==> src/rtl/perf_monitor.sv <==
// rtl/perf_monitor.sv - run-controlled cycle/event counters with saturation, limit stop and snapshot shadows
module perf_monitor #(
  parameter int NUM_EVT = 2,
  parameter int CNT_W   = 32
) (
  input  logic                             clk_i,
  input  logic                             rst_i,
  input  logic                             start_i,
  input  logic                             clear_i,
  input  logic [NUM_EVT-1:0]               evt_i,
  input  logic [CNT_W-1:0]                 limit_i,
  input  logic                             snap_i,
  input  logic [$clog2(NUM_EVT+1)-1:0]     rd_sel_i,
  output logic [CNT_W-1:0]                 rd_data_o,
  output logic [CNT_W-1:0]                 cycle_o,
  output logic                             running_o,
  output logic                             done_o,
  output logic [NUM_EVT:0]                 ovf_o
);

  localparam int              SEL_W   = $clog2(NUM_EVT + 1);
  localparam logic [CNT_W-1:0] CNT_MAX = '1;
  localparam logic [CNT_W-1:0] CNT_ONE = {{(CNT_W-1){1'b0}}, 1'b1};

  typedef enum logic [1:0] {
    IDLE  = 2'd0,
    RUN   = 2'd1,
    PAUSE = 2'd2,
    DONE  = 2'd3
  } state_e;

  state_e state_q, state_d;

  // Slot 0 is the cycle counter, slot k is event channel k-1; shadows and
  // overflow flags use the same layout so snapshots are a single copy.
  logic [NUM_EVT:0][CNT_W-1:0] cnt_q, cnt_d, cnt_nx;
  logic [NUM_EVT:0][CNT_W-1:0] shd_q, shd_d;
  logic [NUM_EVT:0]            ovf_q, ovf_d;
  logic [NUM_EVT:0]            inc_req, sat_hit;
  logic                        count_en;
  logic                        limit_hit;

  // Saturating increment candidates for every counter slot.
  always_comb begin : incr_calc
    cnt_nx  = cnt_q;
    sat_hit = '0;
    inc_req = {evt_i, 1'b1};
    for (int k = 0; k <= NUM_EVT; k++) begin
      if (inc_req[k]) begin
        if (cnt_q[k] == CNT_MAX) begin
          sat_hit[k] = 1'b1;
        end else begin
          cnt_nx[k] = cnt_q[k] + CNT_ONE;
        end
      end
    end
  end

  // A counting edge is any edge with start high outside DONE; the edges that
  // enter RUN from IDLE or PAUSE count as RUN cycles too.
  always_comb begin : count_ctrl
    count_en  = start_i && (state_q != DONE);
    limit_hit = count_en && (limit_i != '0) && (cnt_nx[0] == limit_i);
  end

  // Next-state logic; clear overrides every other input.
  always_comb begin : fsm_next
    state_d = state_q;
    case (state_q)
      IDLE, PAUSE: begin
        if (start_i) state_d = limit_hit ? DONE : RUN;
      end
      RUN: begin
        if (!start_i)       state_d = PAUSE;
        else if (limit_hit) state_d = DONE;
      end
      DONE:    state_d = DONE;
      default: state_d = IDLE;
    endcase
    if (clear_i) state_d = IDLE;
  end

  // Counter, shadow and overflow updates; the limit stop captures final
  // post-increment values and takes precedence over a same-edge snapshot.
  always_comb begin : data_next
    cnt_d = cnt_q;
    shd_d = shd_q;
    ovf_d = ovf_q;
    if (count_en) begin
      cnt_d = cnt_nx;
      ovf_d = ovf_q | sat_hit;
    end
    if (snap_i)    shd_d = cnt_q;
    if (limit_hit) shd_d = cnt_nx;
    if (clear_i) begin
      cnt_d = '0;
      shd_d = '0;
      ovf_d = '0;
    end
  end

  // State and data registers with asynchronous active-low reset.
  always_ff @(posedge clk_i or negedge rst_i) begin : regs
    if (!rst_i) begin
      state_q <= IDLE;
      cnt_q   <= '0;
      shd_q   <= '0;
      ovf_q   <= '0;
    end else begin
      state_q <= state_d;
      cnt_q   <= cnt_d;
      shd_q   <= shd_d;
      ovf_q   <= ovf_d;
    end
  end

  // Shadow read mux; selects beyond the last channel read as zero.
  always_comb begin : rd_mux
    rd_data_o = '0;
    for (int k = 0; k <= NUM_EVT; k++) begin
      if (rd_sel_i == SEL_W'(k)) rd_data_o = shd_q[k];
    end
  end

  assign cycle_o   = cnt_q[0];
  assign running_o = (state_q == RUN);
  assign done_o    = (state_q == DONE);
  assign ovf_o     = ovf_q;

endmodule

==> config.mk <==
export PLATFORM = ihp-sg13g2
export DESIGN_NAME = perf_monitor
export DESIGN_NICKNAME = d
export VERILOG_FILES = /design/src/rtl/perf_monitor.sv
export SDC_FILE = /design/constraint.sdc
export NUM_CORES = 1
export LEC_CHECK = 0
export BUFFER_PORTS_ARGS = -buffer_cell sg13g2_buf_1
export CAP_MARGIN = 0
export CORE_UTILIZATION = 30
export CTS_CLUSTER_SIZE = 4
export DETAILED_ROUTE_END_ITERATION = 10
export SYNTH_ARGS = -nofsm -noshare
export SYNTH_HDL_FRONTEND = slang
export SYNTH_SLANG_ARGS = --single-unit
export TNS_END_PERCENT = 50
==> constraint.sdc <==
create_clock -name clk_i -period 5.5 [get_ports clk_i]
set_clock_uncertainty 0.05 [all_clocks]
set_input_delay 1.1 -clock clk_i [delete_from_list [all_inputs] [get_ports clk_i]]
set_output_delay 1.1 -clock clk_i [all_outputs]
set_load 0.02 [all_outputs]
==> results of run 1 <==
[path summary, 6_finish.rpt]
path	to	cells after the start	startpoint
max in group asynchronous	cycle_o[6]$_DFFE_PN0P_	5	rst_i
worst max-delay path	shd_q[50]$_DFFE_PN0P_	16	cycle_o[15]$_DFFE_PN0P_
worst max register to register	shd_q[50]$_DFFE_PN0P_	16	cycle_o[15]$_DFFE_PN0P_
worst min-delay path	ovf_o[1]$_DFFE_PN0P_	2	ovf_o[1]$_DFFE_PN0P_
min in group asynchronous	cnt_q[52]$_DFFE_PN0P_	1	rst_i
worst min register to register	ovf_o[1]$_DFFE_PN0P_	2	ovf_o[1]$_DFFE_PN0P_
[cell usage in the layout (no fill, tap or decap)]
cell	instances
a21oi_1	182
a21o_1	14
a22oi_1	2
nand3_1	90
or3_1	3
xor2_1	10
nor2_2	2
nand2_2	3
nand4_1	43
nand2_1	143
nor3_1	119
inv_1	83
or4_1	14
nand2b_1	21
nor3_2	21
and2_1	47
mux2_1	25
nand2b_2	1
or2_2	1
dfrbpq_1	197
a221oi_1	56
nand3b_1	11
nor2b_1	49
and3_1	22
or2_1	25
nor4_1	50
buf_16	49
inv_4	1
o21ai_1	170
xnor2_1	31
and4_1	15
nor2_1	147
nor4_2	16
buf_1	299
[layout make-up]
class | count | area (um2) | share of cell area, %
clock buffers | 49 | 2220 | 8.02
repair buffers | 299 | 2170 | 7.83
multi-input cells | 1333 | 13200 | 47.7
clock inverters | 5 | 27.2 | 0.0982
flip-flops and latches | 197 | 9650 | 34.8
inverters | 79 | 435 | 1.57
[layer usage]
| layer | wire (um) | share of wire [%] | track usage [%] | up-vias |
|---|---|---|---|---|
| Metal1 | - | - | - | 6822 |
| Metal3 | 35100 | 47 | 14.4 | 804 |
| Metal4 | 5290 | 7.0 | 0.490 | 45 |
| Metal2 | 34400 | 46 | 20.5 | 7158 |
| Metal5 | 478 | 0.64 | 0.0832 | - |
[cell families after synthesis]
group,share of synthesized area [%]
muxes,1.71
AOI/OAI and AO/OA,15.9
buffers and inverters,13.6
DFF,36.5
xor gates and xnor gates,2.25
and+or+nand+nor,30.1
[through the flow]
step / setup slack (ns) / hold slack (ns)
final: 1.43 / 0.240
after floorplan: 2.44 / 0.222
after CTS: 1.58 / 0.236
after global placement: 1.45 / 0.229
after detailed placement: 1.38 / 0.228
after global routing: 1.23 / 0.256
[tightest hold or removal path, delay by kind of cell, from the launching register on]
kind	cells	cell delay (ns)
compound gates	1	0.05
flops	1	0.17
simple gates	1	0.03
[report_power, final]
group	total [mW]	switching, mW	internal (mW)
registers	1.98	0.0130	1.97
clock network	1.84	0.546	1.29
logic	0.210	0.150	0.0606
[state kept, by name, summed over array words and instances (netlist names)]
| name | cells |
|---|---|
| cycle_o | 32 |
| cnt_q | 64 |
| state_q | 2 |
| ovf_o | 3 |
| shd_q | 96 |
==> flow_summary.json, run 1 <==
{
  "outcome": "finished with violations",
  "failed_checks": "fanout limit",
  "synthTopCellsByCount": "buf_1, dfrbpq_1, a21oi_1, o21ai_1, nor2_1",
  "power_mw": 4.04,
  "clock-root-buffer": "buf_16",
  "synth_cells": 1919,
  "avgSynthCellArea_um2": 13.8,
  "fin_crit_ns": 4.07,
  "drt-pass1-iter-count": 5,
  "cts_max_level": 5,
  "maxCapViolations": 0,
  "utilization_pct": 31.7,
  "cp_data_arrival_time_ns": 4.17,
  "worst_setup_path_end_kind": "register",
  "synth_fp_nets": 1960,
  "dp_hpwl_um": 59900,
  "slowest_delay_ns": 0.39,
  "antenna_found_initial": 0,
  "min_period_over_period_pct": 74.0,
  "cellLeakagePower_nw": 3840,
  "fillers": 5820,
  "max-slew-margin-rel_pct": 57.5,
  "clock.fmax_mhz": 246,
  "crit_chain": "nand4_1 -> buf_1 -> or2_1 -> nor4_2 -> xnor2_1 -> a221oi_1 -> nand4_1 -> or4_1 -> nor4_2 -> buf_1 -> or2_2 -> buf_1 -> buf_1 -> buf_1 -> nor2_1 -> nor4_2",
  "die_x_um": 332,
  "grt_max_degree": 17,
  "drv_slew": 0,
  "cts_setup_buffers": 0,
  "port_buffers": 109,
  "critical-path-slowest-cell": "nand4_1",
  "overflow": 0,
  "cts.path.max_buffers": 3,
  "place_area_mm2": 0.0255,
  "io-pin-count": 110,
  "cts_buffers": 49,
  "synth_area_leaders": "dfrbpq_1, a21oi_1, o21ai_1",
  "grtUsageTotal_pct": 8.72,
  "antenna_cells": 0,
  "hp-class": "reg2reg",
  "gp_congestion": 0.537,
  "yosysMostFrequentCell": "buf_1",
  "synthFlopType": "dfrbpq_1",
  "power_density_mw_per_mm2": 146,
  "fp.dieH_um": 332,
  "max-vdd-ir-drop_v": 0.00296,
  "cts_resized": 0,
  "syn_area_mm2": 0.0265,
  "dp.cells": 1908,
  "crit_family": "simple AND/OR/NAND/NOR gates",
  "synth_top_area_share_pct": 36.5,
  "vias_per_cell": 7.56,
  "worst_slew_pin_slew_ns": 1.07,
  "finalInstanceArea_mm2": 0.0277,
  "startpoint_type": "register",
  "wl_um": 75300,
  "setup_tns_ns": 0,
  "drv_fanout": 1,
  "cts_tree": "done",
  "yosys.cell_types.count": 37,
  "seq_area_frac_synth_pct": 36.5,
  "hold_buffers": 0,
  "postRouteAntennaNets": 0,
  "drc": 0,
  "area_growth_pct": 4.74,
  "grt_pass1_vias": 14300,
  "wire_per_inst_um": 38.4,
  "layout.cells.non_filler": 1962,
  "yosys_warnings": 1,
  "cpMostUsedCell": "buf_1",
  "r2r_slack_ns": 1.43,
  "drtIter0Drc": 1316,
  "crit_buf_inv": 5,
  "path_max_fanout": 8,
  "num_tap_cells": 0,
  "dieArea_mm2": 0.110,
  "synth_area_leader_cell": "dfrbpq_1",
  "grt_pass1_wl_um": 111000,
  "setup_viol": 0,
  "num_rows": 78,
  "setup.worst_path.class": "reg2reg",
  "layout.nets": 2000,
  "start_util_pct": 30.3,
  "core_area_mm2": 0.0875,
  "vias": 14800,
  "clock_sinks": 197,
  "drive_above_1_share_pct": 4.79,
  "required_ns": 5.60,
  "ys_seq_elements": 197,
  "finalHoldViolCount": 0,
  "insertion_delay_ns": 0.30,
  "cts.clk_slew.worst_paths_ns": 0.02,
  "rsz0062_at_grt": "false"
}
No activity file was read; power rests on OpenSTA's default activity.
==> inputs of run 2 (changes only) <==
clock period = 3.75 ns   (was 5.5 ns; I/O delays follow)
==> run 2 against run 1 <==
- the flow still finishes with violations (fanout limit)
- wire length is 0.60% lower
- utilization rose by 0.38 points
- first-iteration DRC count fell by 8.7%
- final area grew 1.2%
- cell count up 1.7%
- maximum frequency increased by 14%
- global-route usage decreased by 0.078 points
- power increased by 47%
- combinational power rose by 48%
- via count is 0.71% lower
- critical path depth fell by 2
- sequential power increased by 47%
- highest routed layer unchanged
==> flow_summary.json, run 2 (same netlist as run 1, synthesis figures left out) <==
{
  "worstReg2RegStart": "cycle_o[14]$_DFFE_PN0P_",
  "vias": 14700,
  "largest_register": "shd_q",
  "gp_congestion": 0.532,
  "cts_max_level": 5,
  "vias_per_cell": 7.38,
  "grt_pass1_wl_um": 110000,
  "fp.dieH_um": 332,
  "die_x_um": 332,
  "antenna_cells": 0,
  "dieArea_mm2": 0.110,
  "clock_sinks": 197,
  "p_int_mw": 4.88,
  "path_max_fanout": 8,
  "hold_buffers": 0,
  "antenna_found_initial": 0,
  "metal2_length_um": 34100,
  "fin_crit_ns": 3.57,
  "failed_checks": "fanout limit",
  "layout_common_cells": "buf_1, dfrbpq_1, a21oi_1",
  "r2r_cells": 14,
  "hp-class": "reg2reg",
  "cellLeakagePower_nw": 3830,
  "insertion_delay_ns": 0.30,
  "seq_power_share_pct": 49.0,
  "cp_data_arrival_time_ns": 3.69,
  "dp.cells": 1942,
  "num_tap_cells": 0,
  "setup.worst_path.class": "reg2reg",
  "port_buffers": 109,
  "dp_hpwl_um": 60000,
  "r2r_slack_ns": 0.18,
  "cts_tree": "done",
  "layout.cells.non_filler": 1996,
  "maxCapViolations": 0,
  "overflow": 0,
  "drive_above_1_share_pct": 5.41,
  "clock-root-buffer": "buf_16",
  "start_util_pct": 30.3,
  "grt_max_degree": 17,
  "min_period_over_period_pct": 95.3,
  "area_growth_pct": 6.01,
  "worst_setup_path_end_kind": "register",
  "layout.nets": 2034,
  "setup_viol": 0,
  "final_common_cell": "buf_1",
  "worst_slew_pin_slew_ns": 0.645,
  "power_density_mw_per_mm2": 212,
  "max-vdd-ir-drop_v": 0.00234,
  "setup_tns_ns": 0,
  "drc": 0,
  "wire_per_inst_um": 37.5,
  "outcome": "finished with violations",
  "power_mw": 5.94,
  "cts_buffers": 49,
  "cts.clk_slew.worst_paths_ns": 0.02,
  "sw_frac_of_total_pct": 17.8,
  "combPwrFrac_pct": 5.2,
  "clock.fmax_mhz": 280,
  "wl_metal4_um": 5710,
  "finalHoldViolCount": 0,
  "drv_fanout": 1,
  "max-slew-margin-rel_pct": 74.3,
  "drv_slew": 0,
  "timing.rr.end": "shd_q[35]$_DFFE_PN0P_",
  "metal3_length_um": 34900,
  "drtIter0Drc": 1202,
  "num_rows": 78,
  "required_ns": 3.87,
  "cts_setup_buffers": 0,
  "cts_resized": 0,
  "grtUsageTotal_pct": 8.64,
  "startpoint": "cycle_o[14]$_DFFE_PN0P_",
  "grt_pass1_vias": 14200,
  "largest_register_ffs": 96,
  "switchingPower_mw": 1.06,
  "wl_um": 74800,
  "postRouteAntennaNets": 0,
  "drt-pass1-iter-count": 5,
  "io-pin-count": 110,
  "core_area_mm2": 0.0875,
  "startpoint_type": "register",
  "clock_power_share_pct": 45.8,
  "rsz0062_at_grt": "false",
  "fillers": 5783,
  "endpoint": "shd_q[35]$_DFFE_PN0P_",
  "cts.path.max_buffers": 3
}
==> run 2: changes by cell type in the layout (fill, tap and decap cells not counted), sizes merged <==
cell and delta:
buf +34
==> run 2: power groups by stage <==
| stage | Clock [mW] | Sequential, mW | Combinational, mW |
|---|---|---|---|
| after floorplan | 0 | 2.92 | 0.188 |
| after global placement | 0 | 2.93 | 0.304 |
| after detailed placement | 0 | 2.93 | 0.307 |
| after CTS | 2.71 | 2.91 | 0.309 |
| after global routing | 2.80 | 2.91 | 0.340 |
| final | 2.72 | 2.91 | 0.311 |
==> run 2: stage by stage <==
step                area [um2]  utilization (%)  hold WS, ns  worst slack [ns]
floorplan                26500                -        0.222              1.04
global placement         25800             29.5        0.228             0.288
detailed placement       25800             29.5        0.231             0.314
CTS                      28000             32.1        0.237             0.277
global route             28000             32.1        0.254            0.0264
finish                   28000             32.1        0.235             0.175
==> run 2: critical path, stage by stage, from the launching register on <==
cell and delay [ns]:
dfrbpq_1 0.29, nand4_1 0.38, buf_1 0.21, or2_1 0.21
nor4_2 0.29, xnor2_1 0.19, a21oi_1 0.12, nand4_1 0.13
nor4_1 0.23, and4_1 0.25, nand3b_1 0.24, buf_1 0.28
buf_1 0.24, nor3_1 0.23, nor4_1 0.10
==> run 2: layout make-up <==
class	count	area (um2)	area share, %
clock buffer	49	2220	7.92
clock inverter	5	27.2	0.0970
multi-input combinational	1333	13200	47.1
timing repair buffer	333	2510	8.93
sequential	197	9650	34.4
inverter	79	435	1.55
==> run 2: how the worst min path moves through the flow <==
stage                                     start                    end  slack, ns  cells after the start
after floorplan           cnt_q[63]$_DFFE_PN0P_  cnt_q[63]$_DFFE_PN0P_       0.22                      2
after global placement     ovf_o[1]$_DFFE_PN0P_   ovf_o[1]$_DFFE_PN0P_       0.23                      2
after detailed placement   ovf_o[1]$_DFFE_PN0P_   ovf_o[1]$_DFFE_PN0P_       0.23                      2
after CTS                  ovf_o[1]$_DFFE_PN0P_   ovf_o[1]$_DFFE_PN0P_       0.24                      2
after global routing       ovf_o[1]$_DFFE_PN0P_   ovf_o[1]$_DFFE_PN0P_       0.25                      2
final                      ovf_o[1]$_DFFE_PN0P_   ovf_o[1]$_DFFE_PN0P_       0.23                      2
==> run 2: metal layers <==
metal,share of wire [%],track usage (%)
Metal5,0.14,0.0123
Metal4,7.6,0.563
Metal3,47,14.2
Metal2,46,20.4
==> inputs of run 3 (changes only) <==
--- a/constraint.sdc
+++ b/constraint.sdc
@@ -3,3 +3,3 @@
 set_input_delay 0.75 -clock clk_i [delete_from_list [all_inputs] [get_ports clk_i]]
 set_output_delay 0.75 -clock clk_i [all_outputs]
-set_load 0.02 [all_outputs]
+set_load 0.005 [all_outputs]
==> run 3 against run 2 <==
- the flow still finishes with violations (fanout limit)
- sequential share of layout area grew 0.11 points
- global-route usage hardly changed
- combinational power down 2%
- worst setup slack improved by 0.099 ns
- utilization down 0.11 points
- final area fell by 0.33%
- first-iteration DRC count down 4.7%
- largest cell class unchanged
- hold slack lost 0.0014 ns
==> flow_summary.json, run 3 (same netlist as run 1, synthesis figures left out) <==
{
  "grt_pass1_vias": 14400,
  "antenna_cells": 0,
  "hp-start": "ovf_o[2]$_DFFE_PN0P_",
  "vias_per_cell": 7.41,
  "layout.nets": 2030,
  "cts_max_level": 5,
  "crit_family": "simple AND/OR/NAND/NOR gates",
  "clock_sinks": 197,
  "wire_per_inst_um": 37.8,
  "max-slew-margin-rel_pct": 75.6,
  "clock.fmax_mhz": 288,
  "dieArea_mm2": 0.110,
  "hold_end": "ovf_o[2]$_DFFE_PN0P_",
  "drc": 0,
  "port_buffers": 109,
  "power_density_mw_per_mm2": 212,
  "num_rows": 78,
  "failed_checks": "fanout limit",
  "whs_ns": 0.234,
  "max-vdd-ir-drop_v": 0.00358,
  "start_util_pct": 30.3,
  "cp_data_arrival_time_ns": 3.58,
  "grt_max_degree": 17,
  "setup_tns_ns": 0,
  "maxCapViolations": 0,
  "clock_power_share_pct": 45.7,
  "min_period_over_period_pct": 92.7,
  "cellLeakagePower_nw": 3830,
  "drtIter0Drc": 1145,
  "finalInstanceArea_mm2": 0.0280,
  "hold_buffers": 0,
  "crit_chain": "nand4_1 -> buf_1 -> nor4_2 -> nand3_1 -> mux2_1 -> xnor2_1 -> o21ai_1 -> or4_1 -> nor4_2 -> buf_1 -> buf_1 -> buf_1 -> nand2_1 -> o21ai_1 -> a221oi_1",
  "grtUsageTotal_pct": 8.68,
  "required_ns": 3.86,
  "final_common_cell": "buf_1",
  "sw_frac_of_total_pct": 17.5,
  "timing.rr.end": "shd_q[54]$_DFFE_PN0P_",
  "drv_fanout": 1,
  "cts_tree": "done",
  "num_tap_cells": 0,
  "worstReg2RegStart": "cycle_o[6]$_DFFE_PN0P_",
  "setup.worst_path.class": "reg2reg",
  "fin_crit_ns": 3.48,
  "slowest_delay_ns": 0.42,
  "vias": 14800,
  "path_max_fanout": 8,
  "rsz0062_at_grt": "false",
  "r2r_cells": 15,
  "hp-class": "reg2reg",
  "outcome": "finished with violations",
  "io-pin-count": 110,
  "hold_path_depth": 2,
  "drv_slew": 0,
  "startpoint_type": "register",
  "finalHoldViolCount": 0,
  "clock-root-buffer": "buf_16",
  "core_area_mm2": 0.0875,
  "wl_um": 75200,
  "drt-pass1-iter-count": 5,
  "cts_resized": 0,
  "r2r_slack_ns": 0.27,
  "fp.dieH_um": 332,
  "antenna_found_initial": 0,
  "setup_viol": 0,
  "die_x_um": 332,
  "seq_power_share_pct": 49.1,
  "cts.path.max_buffers": 3,
  "layout_common_cells": "buf_1, dfrbpq_1, a21oi_1",
  "switchingPower_mw": 1.04,
  "p_int_mw": 4.88,
  "cts_buffers": 49,
  "cts_setup_buffers": 0,
  "drive_above_1_share_pct": 5.27,
  "largest_register_ffs": 96,
  "crit_buf_inv": 4,
  "dp_hpwl_um": 60300,
  "combPwrFrac_pct": 5.1,
  "overflow": 0,
  "largest_register": "shd_q",
  "cpMostUsedCell": "buf_1",
  "gp_congestion": 0.534,
  "grt_pass1_wl_um": 111000,
  "postRouteAntennaNets": 0,
  "power_mw": 5.92,
  "worst_slew_pin_slew_ns": 0.612,
  "insertion_delay_ns": 0.30,
  "worst_setup_path_end_kind": "register",
  "cts.clk_slew.worst_paths_ns": 0.02,
  "place_area_mm2": 0.0257,
  "area_growth_pct": 5.66,
  "critical-path-slowest-cell": "nand4_1"
}
run 3: routing by layer:
| layer | part of all wire [%] | GRT usage (%) | vias to the layer above | wire (um) |
|---|---|---|---|---|
| Metal1 | - | - | 6878 | - |
| Metal2 | 45 | 19.9 | 7039 | 33800 |
| Metal3 | 47 | 14.6 | 822 | 35400 |
| Metal4 | 7.9 | 0.670 | 27 | 5940 |
| Metal5 | 0.24 | 0 | - | 177 |
run 3: metrics by stage:
stage                     cells  worst slack [ns]  utilization [%]
final                      1992             0.274             32.0
after global routing       1992            0.0495             32.0
after CTS                  1992             0.368             32.0
after detailed placement   1938             0.360             29.4
after global placement     1938             0.430             29.4
after floorplan            1919              1.04                -
run 3: worst max path at each step:
stage / startpoint / to / slack (ns) / depth (start not counted)
5_1_grt: cycle_o[14]$_DFFE_PN0P_ / shd_q[55]$_DFFE_PN0P_ / 0.05 / 15
3_3_place_gp: start_i / shd_q[55]$_DFFE_PN0P_ / 0.43 / 14
2_1_floorplan: evt_i[1] / shd_q[95]$_DFFE_PN0P_ / 1.04 / 19
6_report: cycle_o[6]$_DFFE_PN0P_ / shd_q[54]$_DFFE_PN0P_ / 0.27 / 15
4_1_cts: cycle_o[6]$_DFFE_PN0P_ / shd_q[55]$_DFFE_PN0P_ / 0.37 / 15
3_5_place_dp: cycle_o[6]$_DFFE_PN0P_ / shd_q[54]$_DFFE_PN0P_ / 0.36 / 15
run 3: worst min-delay path: stages (launching register included):
cell and delay (ns):
dfrbpq_1 0.17, a21oi_1 0.05, nor2_1 0.03
run 3: area by class of cell:
cell class	count	area, um2
fill	5819	59500
multi-input combinational	1333	13200
sequential	197	9650
timing repair buffer	329	2410
clock buffer	49	2220
inverter	79	435
clock inverter	5	27.2
run 3: power groups by stage:
stage               sequential, mW  clock, mW  combinational [mW]
floorplan                     2.92          0               0.180
global placement              2.93          0               0.297
detailed placement            2.93          0               0.300
CTS                           2.91       2.71               0.301
global route                  2.91       2.79               0.332
finish                        2.91       2.71               0.304
